--- src/rtl/axis_frame_source.sv ---
// rtl/axis_frame_source.sv - AXI4-Stream frame source reading words from a sync-read memory
module axis_frame_source #(
  parameter int TBITS  = 64,
  parameter int TBYTE  = 8,
  parameter int ADDR_W = 10,
  parameter int LEN_W  = 11
) (
  input  logic              aclk,
  input  logic              aresetn,
  input  logic              start,
  input  logic [ADDR_W-1:0] base_addr,
  input  logic [LEN_W-1:0]  frame_len,
  output logic              busy,
  output logic              done,
  output logic [LEN_W-1:0]  tx_count,
  output logic [1:0]        current_state,
  output logic              mem_en,
  output logic [ADDR_W-1:0] mem_addr,
  input  logic [TBITS-1:0]  mem_rdata,
  output logic              M_AXIS_TVALID,
  input  logic              M_AXIS_TREADY,
  output logic [TBITS-1:0]  M_AXIS_TDATA,
  output logic [TBYTE-1:0]  M_AXIS_TKEEP,
  output logic              M_AXIS_TLAST
);

  typedef enum logic [1:0] {
    S_IDLE  = 2'd0,
    S_FETCH = 2'd1,
    S_DRAIN = 2'd2,
    S_DONE  = 2'd3
  } state_t;

  state_t            state;
  logic [ADDR_W-1:0] base_q;
  logic [LEN_W-1:0]  len_q;
  logic [LEN_W-1:0]  issue_cnt;
  logic [LEN_W-1:0]  tx_cnt;
  logic              inflight;
  logic              inflight_last;

  logic [TBITS-1:0]  fifo_data [4];
  logic              fifo_last [4];
  logic [1:0]        wr_ptr;
  logic [1:0]        rd_ptr;
  logic [2:0]        fifo_count;

  logic              issue;
  logic              push;
  logic              pop;
  logic              tvalid;
  logic [ADDR_W-1:0] issue_lo;

  // Credit counts only registered occupancy plus the read in flight, so
  // TREADY never reaches the memory enable.
  assign tvalid   = (fifo_count != 3'd0);
  assign pop      = tvalid && M_AXIS_TREADY;
  assign push     = inflight;
  assign issue    = (state == S_FETCH) && (issue_cnt < len_q) &&
                    ((fifo_count + {2'b00, inflight}) < 3'd4);
  assign issue_lo = issue_cnt[ADDR_W-1:0];

  assign mem_en        = issue;
  assign mem_addr      = issue ? (base_q + issue_lo) : '0;
  assign busy          = (state != S_IDLE);
  assign done          = (state == S_DONE);
  assign current_state = state;
  assign tx_count      = tx_cnt;

  assign M_AXIS_TVALID = tvalid;
  assign M_AXIS_TDATA  = tvalid ? fifo_data[rd_ptr] : '0;
  assign M_AXIS_TLAST  = tvalid ? fifo_last[rd_ptr] : 1'b0;
  assign M_AXIS_TKEEP  = tvalid ? '1 : '0;

  always_ff @(posedge aclk) begin
    if (push) begin
      fifo_data[wr_ptr] <= mem_rdata;
      fifo_last[wr_ptr] <= inflight_last;
    end
  end

  always_ff @(posedge aclk) begin
    if (!aresetn) begin
      state         <= S_IDLE;
      base_q        <= '0;
      len_q         <= '0;
      issue_cnt     <= '0;
      tx_cnt        <= '0;
      inflight      <= 1'b0;
      inflight_last <= 1'b0;
      wr_ptr        <= '0;
      rd_ptr        <= '0;
      fifo_count    <= '0;
    end else begin
      inflight <= issue;
      if (issue) begin
        inflight_last <= (issue_cnt == len_q - LEN_W'(1));
        issue_cnt     <= issue_cnt + LEN_W'(1);
      end
      if (push) wr_ptr <= wr_ptr + 2'd1;
      if (pop) begin
        rd_ptr <= rd_ptr + 2'd1;
        tx_cnt <= tx_cnt + LEN_W'(1);
      end
      case ({push, pop})
        2'b10:   fifo_count <= fifo_count + 3'd1;
        2'b01:   fifo_count <= fifo_count - 3'd1;
        default: fifo_count <= fifo_count;
      endcase

      case (state)
        S_IDLE: begin
          if (start) begin
            base_q    <= base_addr;
            len_q     <= frame_len;
            issue_cnt <= '0;
            tx_cnt    <= '0;
            inflight  <= 1'b0;
            state     <= (frame_len != '0) ? S_FETCH : S_DONE;
          end
        end
        S_FETCH: begin
          if (issue && (issue_cnt == len_q - LEN_W'(1))) state <= S_DRAIN;
        end
        S_DRAIN: begin
          if ((tx_cnt == len_q) && (fifo_count == 3'd0)) state <= S_DONE;
        end
        S_DONE: state <= S_IDLE;
        default: state <= S_IDLE;
      endcase
    end
  end

endmodule
--- config.mk ---
export PLATFORM = asap7
export DESIGN_NAME = axis_frame_source
export DESIGN_NICKNAME = d
export VERILOG_FILES = /design/src/rtl/axis_frame_source.sv
export SDC_FILE = /design/constraint.sdc
export NUM_CORES = 1
export LEC_CHECK = 0
export BUFFER_PORTS_ARGS = -buffer_cell BUFx3_ASAP7_75t_R
export CAP_MARGIN = 0
export CORE_UTILIZATION = 45
export CORNER = TC
export CTS_CLUSTER_DIAMETER = 5
export DETAILED_ROUTE_END_ITERATION = 12
export HOLD_SLACK_MARGIN = 15.0
export PLACE_DENSITY = 0.66
export SYNTH_ARGS = -nofsm -noshare
export SYNTH_HDL_FRONTEND = slang
export SYNTH_SLANG_ARGS = --single-unit
--- constraint.sdc ---
# times in ps, capacitances in fF
create_clock -name aclk -period 520 [get_ports aclk]
set_input_delay 104 -clock aclk [delete_from_list [all_inputs] [get_ports aclk]]
set_output_delay 104 -clock aclk [all_outputs]
set_load 10 [all_outputs]
--- asap7_excerpts/config.mk ---
# Excerpt of asap7/config.mk
# A value set with ?= is a default, which the design's own settings replace.
export DONT_USE_CELLS          = *x1p*_ASAP7* *xp*_ASAP7*
export DONT_USE_CELLS          += SDF* ICG*
export IO_PLACER_H             ?= M4
export IO_PLACER_V             ?= M5
export MIN_ROUTING_LAYER       ?= M2
export MIN_CLK_ROUTING_LAYER   ?= M4
export MAX_ROUTING_LAYER       ?= M7
--- asap7_excerpts/tech.lef ---
# Excerpt of asap7/lef/asap7_tech_1x_201209.lef
LAYER M2
  TYPE ROUTING ;
  DIRECTION HORIZONTAL ;
  WIDTH 0.018 ;
  PITCH 0.045 0.036 ;
END M2
LAYER M3
  TYPE ROUTING ;
  DIRECTION VERTICAL ;
  PITCH 0.036 ;
  WIDTH 0.018 ;
END M3
LAYER M4
  TYPE ROUTING ;
  DIRECTION HORIZONTAL ;
  PITCH 0.048 ;
  WIDTH 0.024 ;
END M4
LAYER M5
  TYPE ROUTING ;
  DIRECTION VERTICAL ;
  PITCH 0.048 ;
  WIDTH 0.024 ;
END M5
LAYER M6
  TYPE ROUTING ;
  DIRECTION HORIZONTAL ;
  PITCH 0.064 ;
  WIDTH 0.032 ;
END M6
LAYER M7
  TYPE ROUTING ;
  DIRECTION VERTICAL ;
  PITCH 0.064 ;
  WIDTH 0.032 ;
  TYPE ROUTING ;
  DIRECTION VERTICAL ;
END M7
# Excerpt of asap7/lef/asap7sc7p5t_28_R_1x_220121a.lef
SITE asap7sc7p5t
  CLASS CORE ;
  SIZE 0.054 BY 0.270 ;
END asap7sc7p5t
--- asap7_excerpts/setRC.tcl ---
# Excerpt of asap7/setRC.tcl
# kohm/um and fF/um, for estimates until the routed wires are extracted.
set_layer_rc -layer M2 -resistance 4.62311E-02 -capacitance 1.84542E-01
set_layer_rc -layer M3 -resistance 3.63251E-02 -capacitance 1.53955E-01
set_layer_rc -layer M4 -resistance 2.03083E-02 -capacitance 1.89434E-01
set_layer_rc -layer M5 -resistance 1.93005E-02 -capacitance 1.71593E-01
set_layer_rc -layer M6 -resistance 1.18619E-02 -capacitance 1.76146E-01
set_layer_rc -layer M7 -resistance 1.25311E-02 -capacitance 1.47030E-01
set_wire_rc -signal -resistance 3.23151E-02 -capacitance 1.73323E-01
set_wire_rc -clock -resistance 5.13971E-02 -capacitance 1.44549E-01
--- asap7_excerpts/cells.lib ---
/* Parts of the Liberty data used for synthesis and timing (excerpt, values as in the source). It
   holds, for a selection of cell families, the type with the most total area after synthesis of run
   1. It also covers part of the worst setup path after layout of run 1. Some of that path's arcs
   have their delay table, with only the index points near the path's slews and loads. Of an arc's
   conditions, only those that set its delay on the path are kept. All files have the units and
   conditions of the first. Other cells, attributes and tables are omitted. */
/* asap7/lib/NLDM/asap7sc7p5t_AO_RVT_TT_nldm_211120.lib.gz */
library (asap7sc7p5t_AO_RVT_TT_nldm_211120) {
  delay_model : table_lookup;
  capacitive_load_unit (1,ff);
  leakage_power_unit : "1pW";
  time_unit : "1ps";
  voltage_unit : "1V";
  input_threshold_pct_fall : 50;
  input_threshold_pct_rise : 50;
  nom_temperature : 25;
  nom_voltage : 0.7;
  output_threshold_pct_fall : 50;
  output_threshold_pct_rise : 50;
  slew_lower_threshold_pct_fall : 10;
  slew_lower_threshold_pct_rise : 10;
  slew_upper_threshold_pct_fall : 90;
  slew_upper_threshold_pct_rise : 90;
  operating_conditions (PVT_0P7V_25C) {
    process : 1;
    temperature : 25;
    voltage : 0.7;
  }
  cell (AO21x1_ASAP7_75t_R) {
    area : 0.08748;
    leakage_power () {
      value : 121.333;
    }
    pin (Y) {
      direction : output;
      function : "(A1 * A2) + (B)";
    }
    pin (A1) {
      direction : input;
      capacitance : 0.556025;
    }
    pin (A2) {
      direction : input;
      capacitance : 0.57002;
    }
    pin (B) {
      direction : input;
      capacitance : 0.570737;
    }
  }
}
/* asap7/lib/NLDM/asap7sc7p5t_INVBUF_RVT_TT_nldm_220122.lib.gz */
library (asap7sc7p5t_INVBUF_RVT_TT_nldm_211120) {
  lu_table_template (delay_template_7x7_x1) {
    variable_1 : input_net_transition;
    variable_2 : total_output_net_capacitance;
  }
  cell (INVx2_ASAP7_75t_R) {
    area : 0.05832;
    pin (Y) {
      direction : output;
      function : "!A";
      timing () {
        related_pin : "A";
        timing_sense : negative_unate;
        timing_type : combinational;
        cell_rise (delay_template_7x7_x1) {
          index_1 ("20, 40");
          index_2 ("1.44, 2.88");
          values ( \
            "11.0707, 14.8192", \
            "14.8689, 20.0835" \
          );
        }
      }
    }
    pin (A) {
      direction : input;
      capacitance : 1.19281;
    }
  }
}
/* asap7/lib/NLDM/asap7sc7p5t_OA_RVT_TT_nldm_211120.lib.gz */
library (asap7sc7p5t_OA_RVT_TT_nldm_211120) {
  lu_table_template (delay_template_7x7_x1) {
    variable_1 : input_net_transition;
    variable_2 : total_output_net_capacitance;
  }
  cell (OA211x2_ASAP7_75t_R) {
    area : 0.11664;
    leakage_power () {
      value : 158.446;
    }
    pin (Y) {
      direction : output;
      function : "(A1 * B * C) + (A2 * B * C)";
    }
    pin (A1) {
      direction : input;
      capacitance : 0.488092;
    }
    pin (A2) {
      direction : input;
      capacitance : 0.516908;
    }
    pin (B) {
      direction : input;
      capacitance : 0.393812;
    }
    pin (C) {
      direction : input;
      capacitance : 0.404454;
    }
  }
  cell (OA21x2_ASAP7_75t_R) {
    area : 0.10206;
    pin (Y) {
      direction : output;
      function : "(A1 * B) + (A2 * B)";
      timing () {
        related_pin : "A1";
        timing_sense : positive_unate;
        timing_type : combinational;
        cell_fall (delay_template_7x7_x1) {
          index_1 ("10, 20, 40");
          index_2 ("1.44, 2.88");
          values ( \
            "25.1168, 28.5936", \
            "27.6404, 31.1131", \
            "32.2388, 35.7356" \
          );
        }
      }
    }
    pin (A1) {
      direction : input;
      capacitance : 0.554684;
    }
    pin (A2) {
      direction : input;
      capacitance : 0.584891;
    }
    pin (B) {
      direction : input;
      capacitance : 0.572654;
    }
  }
}
/* asap7/lib/NLDM/asap7sc7p5t_SEQ_RVT_TT_nldm_220123.lib */
library (asap7sc7p5t_SEQ_RVT_TT_nldm_220123) {
  lu_table_template (delay_template_7x7) {
    variable_1 : input_net_transition;
    variable_2 : total_output_net_capacitance;
  }
  cell (DFFHQNx1_ASAP7_75t_R) {
    area : 0.2916;
    leakage_power () {
      value : 229.737;
    }
    pin (QN) {
      direction : output;
      function : "IQN";
      timing () {
        related_pin : "CLK";
        timing_sense : non_unate;
        timing_type : rising_edge;
        cell_fall (delay_template_7x7) {
          index_1 ("10, 20, 40");
          index_2 ("1.44, 2.88");
          values ( \
            "52.3665, 60.6831", \
            "55.6394, 63.9543", \
            "61.2689, 69.5821" \
          );
        }
      }
    }
    pin (CLK) {
      direction : input;
      capacitance : 0.474736;
    }
    pin (D) {
      direction : input;
      capacitance : 0.558822;
    }
    ff (IQN,IQNN) {
      clocked_on : "CLK";
      next_state : "!D";
    }
  }
}
/* asap7/lib/NLDM/asap7sc7p5t_SIMPLE_RVT_TT_nldm_211120.lib.gz */
library (asap7sc7p5t_SIMPLE_RVT_TT_nldm_211120) {
  lu_table_template (delay_template_7x7_x1) {
    variable_1 : input_net_transition;
    variable_2 : total_output_net_capacitance;
  }
  cell (AND2x4_ASAP7_75t_R) {
    area : 0.1458;
    pin (Y) {
      direction : output;
      function : "(A * B)";
      timing () {
        related_pin : "B";
        timing_sense : positive_unate;
        timing_type : combinational;
        cell_rise (delay_template_7x7_x1) {
          index_1 ("5, 10, 20");
          index_2 ("2.88, 5.76");
          values ( \
            "18.6756, 22.2682", \
            "20.1789, 23.7591", \
            "23.3771, 26.9482" \
          );
        }
      }
    }
    pin (A) {
      direction : input;
      capacitance : 1.02282;
    }
    pin (B) {
      direction : input;
      capacitance : 0.986417;
    }
  }
  cell (MAJx2_ASAP7_75t_R) {
    area : 0.13122;
    pin (Y) {
      direction : output;
      function : "(A * B) + (A * C) + (B * C)";
      timing () {
        related_pin : "B";
        timing_sense : positive_unate;
        timing_type : combinational;
        when : "(A * !C)";
        cell_fall (delay_template_7x7_x1) {
          index_1 ("10, 20, 40");
          index_2 ("1.44, 2.88, 5.76");
          values ( \
            "30.0262, 33.5623, 39.4097", \
            "32.8872, 36.4411, 42.274", \
            "39.22, 42.7396, 48.5656" \
          );
        }
      }
    }
    pin (A) {
      direction : input;
      capacitance : 0.597618;
    }
    pin (B) {
      direction : input;
      capacitance : 1.12771;
    }
    pin (C) {
      direction : input;
      capacitance : 0.95901;
    }
  }
  cell (XNOR2x2_ASAP7_75t_R) {
    area : 0.16038;
    pin (Y) {
      direction : output;
      function : "(A * B) + (!A * !B)";
      timing () {
        related_pin : "A";
        timing_sense : negative_unate;
        timing_type : combinational;
        when : "!B";
        cell_rise (delay_template_7x7_x1) {
          index_1 ("10, 20, 40");
          index_2 ("1.44, 2.88");
          values ( \
            "30.276, 33.5852", \
            "32.8098, 36.1155", \
            "36.9053, 40.2208" \
          );
        }
      }
    }
    pin (A) {
      direction : input;
      capacitance : 0.972655;
    }
    pin (B) {
      direction : input;
      capacitance : 0.940348;
    }
  }
}
Word level (Yosys, flattened, before mapping)
Memory sizes are Yosys's and may differ from the RTL's. A register that Yosys moved wholly into a read port is not among the register bits.
Cells that the tools add are included.
{"block": "word_totals", "regBits": 54, "ramBits": 260, "input_bits": 89, "elab_cells": 70, "mem_count": 2}
{"block": "classes", "addsub": 9, "order_cmp": 2, "eq_ne": 10, "muxes": 24, "reduce_logical": 13}
{"name": "fifo_data", "depth": 4, "width": 64, "read_ports": 1, "rd_ports_with_merged_regs": 1, "wr": 1, "line": "42", "source": "logic [TBITS-1:0] fifo_data [4];"}
{"name": "fifo_last", "depth": 4, "width": 1, "read_ports": 1, "rd_ports_with_merged_regs": 1, "wr": 1, "line": "43", "source": "logic fifo_last [4];"}
{"operator": "11-bit 2-to-1 mux", "count": 6}
{"operator": "64-bit 2-to-1 mux", "count": 1}
{"operator": "11-bit by 1-bit adder with 11-bit output, second input constant", "count": 2}
{"operator": "11-bit equality test", "count": 2}
{"operator": "2-bit 2-to-1 mux", "count": 8}
{"operator": "11-bit less-than comparator", "count": 1}
{"operator": "11-bit nonzero test", "count": 1}
{"operator": "11-bit by 1-bit subtractor with 11-bit output, second input constant", "count": 1}
{"operator": "10-bit adder", "count": 1}
{"operator": "10-bit 2-to-1 mux", "count": 1}
{"operator": "8-bit 2-to-1 mux", "count": 1}
{"operator": "2-bit case mux with 4 select lines", "count": 1}
{"operator": "2-bit equality test, second input constant", "count": 3}
{"operator": "3-bit case mux with 2 select lines", "count": 1}
{"operator": "1-bit logical AND", "count": 5}
{"operator": "1-bit 2-to-1 mux", "count": 5}
{"operator": "2-bit by 1-bit adder with 2-bit output, second input constant", "count": 2}
{"operator": "2-bit by 1-bit equality test with 1-bit output, second input constant", "count": 2}
{"operator": "2-bit != test, second input constant", "count": 2}
{"operator": "2-bit nonzero test", "count": 2}
{"operator": "3-bit by 1-bit adder with 3-bit output", "count": 1}
{"operator": "3-bit by 1-bit adder with 3-bit output, second input constant", "count": 1}
{"operator": "3-bit logical NOT", "count": 1}
{"operator": "3-bit less-than comparator, second input constant", "count": 1}
{"operator": "other kinds (6)", "count": 6}

Logic depth before layout (Yosys ltp)
Gate-level depths: netlist of run 1.
{"block": "depth", "ltp_word": 6, "ltp_mapped": 11, "depth_no_buf": 10}

Worst setup path before layout of run 1
No wires, ideal clock.
{"block": "synth_path", "kind": "register to output", "startpoint": "register issue_cnt[1]", "endpoint": "output port mem_addr[8]", "t_arrival_ps": 369.0, "required_ps": 416.0, "setup_slack_ps": 47.0, "stages_incl_launch_ff": 12, "path_buffers": 1, "cell_sequence": "DFFHQNx1 -> BUFx2 -> INVx1 -> FAx1 -> MAJx2 -> OA21x2 -> MAJx2 -> MAJx2 -> MAJx2 -> MAJx2 -> XNOR2x2 -> AND2x2"}
{"block": "synth_between", "elab_chain_cells": 4}
{"element": "start: declaration", "line": "37", "source": "logic [LEN_W-1:0] issue_cnt;"}
{"element": "start signal: assignment", "line": "98", "source": "issue_cnt <= issue_cnt + LEN_W'(1);"}
{"element": "11-bit less-than comparator", "line": "59", "source": "assign issue = (state == S_FETCH) && (issue_cnt < len_q) &&"}
{"element": "1-bit logical AND (2 in series)", "line": "59"}
{"element": "10-bit 2-to-1 mux *", "line": "64", "source": "assign mem_addr = issue ? (base_q + issue_lo) : '0;"}
{"element": "end: declaration", "line": "18", "source": "output logic [ADDR_W-1:0] mem_addr,"}
Mark *: on every way between the ends. The rest lies on a longest branch, timed or not.

Worst setup path after layout of run 1
Same ends and word-level chain as after synthesis.

The excerpt's cells in the synthesized netlist of run 1
{"cell_type": "DFFHQNx1", "count": 316, "total_area_um2": 92.146}
{"cell_type": "AO21x1", "count": 280, "total_area_um2": 24.494}
{"cell_type": "OA211x2", "count": 164, "total_area_um2": 19.129}
{"cell_type": "OA21x2", "count": 76, "total_area_um2": 7.757}
{"cell_type": "XNOR2x2", "count": 26, "total_area_um2": 4.170}
{"cell_type": "MAJx2", "count": 9, "total_area_um2": 1.181}
{"cell_type": "AND2x4", "count": 1, "total_area_um2": 0.146}
{"cell_type": "INVx2", "count": 1, "total_area_um2": 0.058}
{"cell_type": "types not in the excerpt (26)", "count": 898, "total_area_um2": 72.040}
{"cell_type": "total", "count": 1771, "total_area_um2": 221.120}

Slew, load and delay along the final worst setup path of run 1
Extracted parasitics: loads include the wires, and delays are computed at the effective capacitance, not at the whole load.
{"block": "layout_launch", "kind": "register to output", "launch_clock_arrival_ps": 98.8}
{"cell_type": "DFFHQNx1", "pins": "CLK->QN", "edges": "rise->fall", "wire_delay_in_ps": 0.0, "input_slew_ps": 12.0, "load_cap_fF": 2.02, "arc_delay_ps": 56.3, "out_arrival_ps": 155.1}
{"cell_type": "INVx2", "pins": "A->Y", "edges": "fall->rise", "wire_delay_in_ps": 0.2, "input_slew_ps": 29.7, "load_cap_fF": 2.68, "arc_delay_ps": 16.7, "out_arrival_ps": 172.0}
{"cell_type": "FAx1", "pins": "B->CON", "edges": "rise->fall", "wire_delay_in_ps": 0.1, "input_slew_ps": 19.3, "load_cap_fF": 2.09, "arc_delay_ps": 28.3, "out_arrival_ps": 200.4}
{"cell_type": "MAJx2", "pins": "B->Y", "edges": "fall->fall", "wire_delay_in_ps": 0.3, "input_slew_ps": 39.4, "load_cap_fF": 0.80, "arc_delay_ps": 37.5, "out_arrival_ps": 238.1}
{"cell_type": "OA21x2", "pins": "A1->Y", "edges": "fall->fall", "wire_delay_in_ps": 0.1, "input_slew_ps": 10.7, "load_cap_fF": 1.68, "arc_delay_ps": 25.8, "out_arrival_ps": 264.1}
{"cell_type": "MAJx2", "pins": "C->Y", "edges": "fall->fall", "wire_delay_in_ps": 0.1, "input_slew_ps": 12.1, "load_cap_fF": 1.03, "arc_delay_ps": 28.3, "out_arrival_ps": 292.5}
{"cell_type": "MAJx2", "pins": "C->Y", "edges": "fall->fall", "wire_delay_in_ps": 0.1, "input_slew_ps": 11.7, "load_cap_fF": 1.71, "arc_delay_ps": 29.8, "out_arrival_ps": 322.4}
{"cell_type": "MAJx2", "pins": "C->Y", "edges": "fall->fall", "wire_delay_in_ps": 0.1, "input_slew_ps": 14.5, "load_cap_fF": 1.10, "arc_delay_ps": 29.1, "out_arrival_ps": 351.6}
{"cell_type": "MAJx2", "pins": "C->Y", "edges": "fall->fall", "wire_delay_in_ps": 0.1, "input_slew_ps": 12.0, "load_cap_fF": 1.09, "arc_delay_ps": 28.4, "out_arrival_ps": 380.2}
{"cell_type": "XNOR2x2", "pins": "A->Y", "edges": "fall->rise", "wire_delay_in_ps": 0.1, "input_slew_ps": 11.6, "load_cap_fF": 1.09, "arc_delay_ps": 29.9, "out_arrival_ps": 410.1}
{"cell_type": "AND2x4", "pins": "B->Y", "edges": "rise->rise", "wire_delay_in_ps": 0.1, "input_slew_ps": 10.8, "load_cap_fF": 2.44, "arc_delay_ps": 19.8, "out_arrival_ps": 430.1}
{"cell_type": "BUFx12f", "pins": "A->Y", "edges": "rise->rise", "wire_delay_in_ps": 0.2, "input_slew_ps": 10.8, "load_cap_fF": 10.13, "arc_delay_ps": 18.8, "out_arrival_ps": 449.0}
{"block": "layout_capture", "t_arrival_ps": 450.0, "required_ps": 416.0, "setup_slack_ps": -34.0}

==> results of run 1 <==
[cells by family (layout without fill, tap and decap cells)]
group | after synthesis | after routing
AOI/OAI and AO/OA | 547 | 547
xor gates and xnor gates | 42 | 42
adders and majority gates | 10 | 10
buffers and inverters | 319 | 506
DFF | 316 | 316
and+or+nand+nor | 537 | 537
[power by group]
group	switching [mW]	internal (mW)	total, mW
Combinational	0.589	0.526	1.12
Clock	0.391	0.794	1.19
Sequential	0.128	1.01	1.13
Total	1.11	2.33	3.43
[timing repair]
action,CTS,global route
cloned,0,1
pin swaps,7,8
endpoints found under the setup margin,11,29
endpoints found under the hold margin,0,0
gates resized for setup,15,26
hold buffers,0,0
setup buffers,15,4
[final cells by class]
type / instances / area [sq um] / area share (%)
well taps: 162 / 4.72 / 1.81
flip-flops and latches: 316 / 92.2 / 35.4
clock inverters: 21 / 3.08 / 1.18
clock buffers: 67 / 19.0 / 7.30
repair inverters: 1 / 0.0875 / 0.0335
repair buffers: 237 / 22.5 / 8.64
multi-input cells: 1136 / 111 / 42.6
inverters: 180 / 8.02 / 3.07
[worst max-delay path by stage]
| stage | slack, ps | endpoint | depth (start not counted) |
|---|---|---|---|
| after floorplan | 47 | mem_addr[8] | 11 |
| final | -34 | mem_addr[8] | 11 |
| after global routing | -49 | mem_addr[8] | 11 |
| after CTS | -38 | mem_addr[8] | 11 |
| after detailed placement | 39 | mem_addr[6] | 9 |
| after global placement | 44 | mem_addr[6] | 9 |
[state kept, by name, indices dropped and copies added (netlist names), 3 cells and up, named ones only]
register    flops
fifo_data     256
issue_cnt      11
len_q          11
tx_count       11
base_q         10
fifo_last       4
fifo_count      3
[cell usage in the layout (no fill, tap or decap), types with 4 or more instances in the layout]
cell type  instances
OR4x1              8
NAND2x1          166
OAI21x1            6
BUFx3            210
INVx6              4
AOI21x1            7
NOR2x1           200
AO31x2             4
XOR2x2            15
AND3x1            33
INVx5              6
INVx2              7
DFFHQNx1         312
OA21x2            76
BUFx6f            22
OR2x2              9
OA211x2          164
XNOR2x2           26
AND2x2            88
OR3x1             15
BUFx4f             6
AO21x1           279
BUFx16f           44
MAJx2              9
AND4x1             8
INVx3              5
INVx1            172
BUFx24             5
OR5x1              4
BUFx8              5
BUFx10             8
[metal layers]
| layer | track usage [%] | vias to the layer above | routed length, microns |
|---|---|---|---|
| M7 | 0 | - | 0 |
| M6 | 0 | 0 | 0 |
| M5 | 2.43 | 0 | 174 |
| M4 | 3.04 | 152 | 401 |
| M3 | 18.1 | 662 | 2080 |
| M2 | 21.7 | 8049 | 1880 |
| M1 | - | 6161 | - |
[worst register-to-register path: stages (launching register included)]
cell and delay (ps):
DFFHQNx1 71, AND3x1 36, OR3x1 45, OR5x1 63, OR3x1 44, OR2x2 33
OR3x1 37, XNOR2x1 16, AND2x4 21
==> flow_metrics.tcl, run 1 <==
set metrics [dict create \
    status "complete, but fails checks" \
    violations "negative setup slack" \
    fin_area_sq_um 261 \
    yosysTopAreaCell "DFFHQNx1" \
    cpMostUsedCell "MAJx2" \
    cts_sinks 316 \
    drc 0 \
    area_growth_pct 17.9 \
    postSynthAreaPerCell_sq_um 0.125 \
    die_area_sq_um 584 \
    maxCapViolCount 0 \
    synth_nets 1861 \
    diodes 0 \
    synth_compound_area_share_pct 25.0 \
    path_clk_slew_ps 12 \
    rr_endpoint "tx_count[10]" \
    port_buffers 188 \
    synth_top_area_share_pct 41.7 \
    ios 189 \
    dp_hpwl_microns 2730 \
    grt_pass1_vias 14000 \
    crit_path_end_kind "output port" \
    cp_cell_sequence "INVx2, FAx1, MAJx2, OA21x2, MAJx2, MAJx2, MAJx2, MAJx2, XNOR2x2, AND2x4, BUFx12f" \
    synth_flop_cell "DFFHQNx1" \
    min_to "fifo_data[3][61]" \
    rrSetupSlack_ps 140 \
    crit_arrival_ps 450 \
    crit_slowest_cell "DFFHQNx1" \
    syn_inst 1771 \
    yosys-top-cells-count "DFFHQNx1, AO21x1, NOR2x1" \
    r2r_cells 8 \
    cts_buffer_depth 3 \
    dpl.cell_count 2012 \
    finalCritPeriodShare_pct 107 \
    ys_ff_latch 316 \
    drt_iter0_drc 409 \
    final_cells 2120 \
    cts_htree_levels 2 \
    p_leak_nw 273 \
    cp_max_fo 2 \
    power_density_nw_per_um2 13200 \
    layout-drive-gt1-share_pct 37.7 \
    netlist_area_sq_um 221 \
    dp_slack_ps 38.8 \
    routed_wl_microns 4530 \
    cpPeakStageDelay_ps 56 \
    period_minus_slack_ps 554 \
    yosysSeqAreaShare_pct 41.7 \
    tns_ps -69.3 \
    slew_viol_final 0 \
    wl_per_cell_microns 2.14 \
    ir_worst_vdd_uv 4970 \
    critPathTopFamily "adder cells" \
    n_fill_cell 2492 \
    final_core_util_pct 53.9 \
    vias_per_cell 7.09 \
    holdWs_ps 29.2 \
    die_x_microns 24.2 \
    synth-simple-area-share_pct 21.5 \
    critPathBufInv 2 \
    worstMarginPinSlew_ps 252 \
    clk_latency_ps 99 \
    synthAdderAreaFrac_pct 0.626 \
    cts_inserted_buffers 48 \
    worstHoldStart "mem_rdata[61]" \
    worstSetupPathType "flop to output port" \
    start_util_pct 45.7 \
    grt_first_pass_wirelength_microns 7070 \
    async_flop_share_pct 0 \
    place_congestion 0.544 \
    root_buffer "BUFx8" \
    cp-start-kind "flop" \
    cts_tree "built" \
    rows 81 \
    grt_overflow_total 0 \
    min_path_type "input pin to flop" \
    dpl_cell_area_sq_um 236 \
    fin_skew_ps 10.3 \
    die_h_microns 24.2 \
    final-setup-viol-count 3 \
    via_count 15000 \
    final_hold_viol_count 0 \
    max_freq_ghz 1.81 \
    power_mw 3.43 \
    crit_start "issue_cnt[1]" \
    core_sq_um 484 \
    grt_max_degree 131 \
    hold_path_depth 2 \
    rsz0062_at_grt "true" \
    synthDistinctLibCells 34 \
    cp.required_ps 416 \
    synth_comb_area_leader "compound AO/OA/AOI/OAI gates" \
    nNetsFinal 2010 \
    ys_warn_count 1 \
    first_pass_iters 4 \
    slew_headroom_pct 21.3 \
    drtAntennaViolNets 0 \
    reg2reg_from "fifo_count[0]" \
    ys_top_cells_by_area "DFFHQNx1, AO21x1, OA211x2" \
    synth.most_common_cell "DFFHQNx1" \
    synth_xor_xnor_area_share_pct 3.05 \
    final.setup.worst_slack_ps -34.0 \
    grtUsageTotal_pct 9.23 \
]
Note: power is estimated with default switching activity, not from simulation.
==> run 2: changes to the inputs <==
--- a/config.mk
+++ b/config.mk
@@ -5,6 +5,7 @@
 export SDC_FILE = /design/constraint.sdc
 export NUM_CORES = 1
 export LEC_CHECK = 0
+export ABC_AREA = 1
 export BUFFER_PORTS_ARGS = -buffer_cell BUFx3_ASAP7_75t_R
 export CAP_MARGIN = 0
 export CORE_UTILIZATION = 45
==> run 2 against run 1 <==
Net effect:
- the run ends with max-slew violations unresolved
- via count down 0.27%
- flip-flop and latch count unchanged
- register-to-register slack better by 4 ps
- clock power down 5%
- synthesized area up 0.17%
- final area down 1.3%
- critical endpoint is now mem_addr[6]
- largest power group is now combinational cells
- highest routed layer unchanged
==> flow_metrics.tcl, run 2 <==
set metrics [dict create \
    final-setup-viol-count 0 \
    ys_warn_count 1 \
    dpl_cell_area_sq_um 234 \
    yosysTopAreaCell "DFFHQNx1" \
    max_freq_ghz 1.97 \
    netlist_area_sq_um 221 \
    largest_register "fifo_data" \
    core_sq_um 484 \
    synthDistinctLibCells 35 \
    routed_wl_microns 4590 \
    grt_overflow_total 0 \
    cp_cell_sequence "NOR2x1, FAx1, INVx1, NAND3x1, AO22x2, NOR2x2, NAND2x1, AND3x1, OA21x2, BUFx4f" \
    cts_inserted_buffers 47 \
    worstMarginPinSlew_ps 343 \
    clk_latency_ps 101 \
    port_buffers 188 \
    syn_inst 1729 \
    fin_skew_ps 11.9 \
    ys_top_cells_by_area "DFFHQNx1, AO21x1, NOR2x1" \
    p_leak_nw 251 \
    maxCapViolCount 0 \
    ys_ff_latch 316 \
    grt_first_pass_wirelength_microns 7310 \
    grtUsageTotal_pct 9.52 \
    layout-drive-gt1-share_pct 27.1 \
    crit_slowest_cell "DFFHQNx1" \
    cts_tree "built" \
    worstSetupPathType "flop to output port" \
    yosys-top-cells-count "AO21x1, DFFHQNx1, NOR2x1" \
    path_clk_slew_ps 12 \
    cts_sinks 316 \
    ios 189 \
    die_x_microns 24.2 \
    dp_hpwl_microns 2920 \
    drtAntennaViolNets 0 \
    period_minus_slack_ps 507 \
    synth_nets 1819 \
    diodes 0 \
    via_count 15000 \
    async_flop_share_pct 0 \
    yosysSeqAreaShare_pct 41.6 \
    start_util_pct 45.7 \
    critPathBufInv 2 \
    slew_viol_final 33 \
    cp-start-kind "flop" \
    ir_worst_vdd_uv 7210 \
    die_h_microns 24.2 \
    cp_max_fo 3 \
    min_path_type "input pin to flop" \
    critPathTopFamily "simple AND/OR/NAND/NOR gates" \
    final_core_util_pct 53.1 \
    drt_iter0_drc 250 \
    final_common_cell "AO21x1" \
    largest_reg_flops 256 \
    cts_buffer_depth 3 \
    vias_per_cell 7.25 \
    synth_top_area_share_pct 41.6 \
    final_cell_mix "AO21x1, DFFHQNx1, NOR2x1" \
    cpPeakStageDelay_ps 62 \
    crit_path_end_kind "output port" \
    finalCritPeriodShare_pct 97.6 \
    grt_pass1_vias 14300 \
    first_pass_iters 4 \
    power_mw 4.07 \
    drc 0 \
    wl_per_cell_microns 2.22 \
    slew_headroom_pct -7.27 \
    violations "max-slew violations" \
    synth_flop_cell "DFFHQNx1" \
    status "complete, but fails checks" \
    area_growth_pct 16.2 \
    place_congestion 0.540 \
    cp.required_ps 416 \
    cts_htree_levels 2 \
    n_fill_cell 2478 \
    multi_input_area_sq_um 115 \
    grt_max_degree 131 \
    rows 81 \
    postSynthAreaPerCell_sq_um 0.128 \
    power_density_nw_per_um2 15800 \
    crit_arrival_ps 403 \
    final_hold_viol_count 0 \
    regArea_sq_um 92.4 \
    root_buffer "BUFx8" \
    die_area_sq_um 585 \
    nNetsFinal 1958 \
    postCtsHoldBufs 0 \
    fin_area_sq_um 257 \
    synth.most_common_cell "AO21x1" \
]
-- run 2: changes by cell type in the layout (fill, tap and decap cells not counted), sizes merged, moves of 12 or more --
cell   change
INV      -111
XNOR2     -20
OA211    -158
AND2      -79
NAND3     +12
NAND2     -31
AOI21     +88
OA21      +22
AO21     +191
NOR2      +50
OAI21     +13
-- run 2: cell type report --
type / instances / area share (%)
timing repair buffer: 234 / 8.21
inverter: 70 / 1.26
clock inverter: 20 / 1.13
multi-input combinational: 1199 / 44.7
clock buffer: 67 / 6.98
sequential: 316 / 35.9
tap: 162 / 1.84
-- run 2: layer usage --
metal / track usage (%) / wire (microns)
M2: 21.5 / 1830
M3: 19.5 / 2210
M4: 2.77 / 372
M5: 2.65 / 174
M6: 0 / 0
M7: 0 / 0
-- run 2: kinds of logic (layout without fill, tap and decap cells) --
| kind of cell | after synthesis | count (layout) | share of synthesized area, % |
|---|---|---|---|
| compound gates | 692 | 692 | 29.6 |
| xor+xnor | 33 | 33 | 2.40 |
| fa+ha+maj | 3 | 3 | 0.211 |
| buf+inv | 214 | 391 | 6.56 |
| flops | 316 | 316 | 41.6 |
| simple gates | 471 | 471 | 19.6 |
-- run 2: repair_timing --
action | 4_1_cts | 5_1_grt
pin swaps | 2 | 5
setup endpoints to repair | 8 | 36
resized for setup | 15 | 9
setup buffers | 5 | 16
-- run 2: metrics by stage --
step | setup TNS, ps | hold WS (ps) | std cells | setup slack (ps)
after global placement | 0 | 64.0 | 1960 | 80.4
after global routing | -1.83 | 21.7 | 2068 | -1.70
after detailed placement | 0 | 64.4 | 1960 | 77.6
after floorplan | 0 | 62.0 | 1729 | 92.0
final | 0 | 26.3 | 2068 | 12.6
after CTS | 0 | 22.3 | 2052 | 0.555
-- run 2: power by group --
part           switching, mW  internal (mW)  total [mW]
Combinational           1.11          0.665        1.78
Clock                  0.389          0.746        1.13
Sequential             0.124           1.04        1.16
Total                   1.62           2.45        4.07
-- run 2: path summary, 6_finish.rpt --
check,start,to,slack [ps],cells past startpoint
max,base_q[0],mem_addr[6],13,10
min,mem_rdata[43],fifo_data[2][43],26,2
max reg2reg,inflight,fifo_data[0][17],144,5
min reg2reg,fifo_data[3][47],fifo_data[3][47],65,2
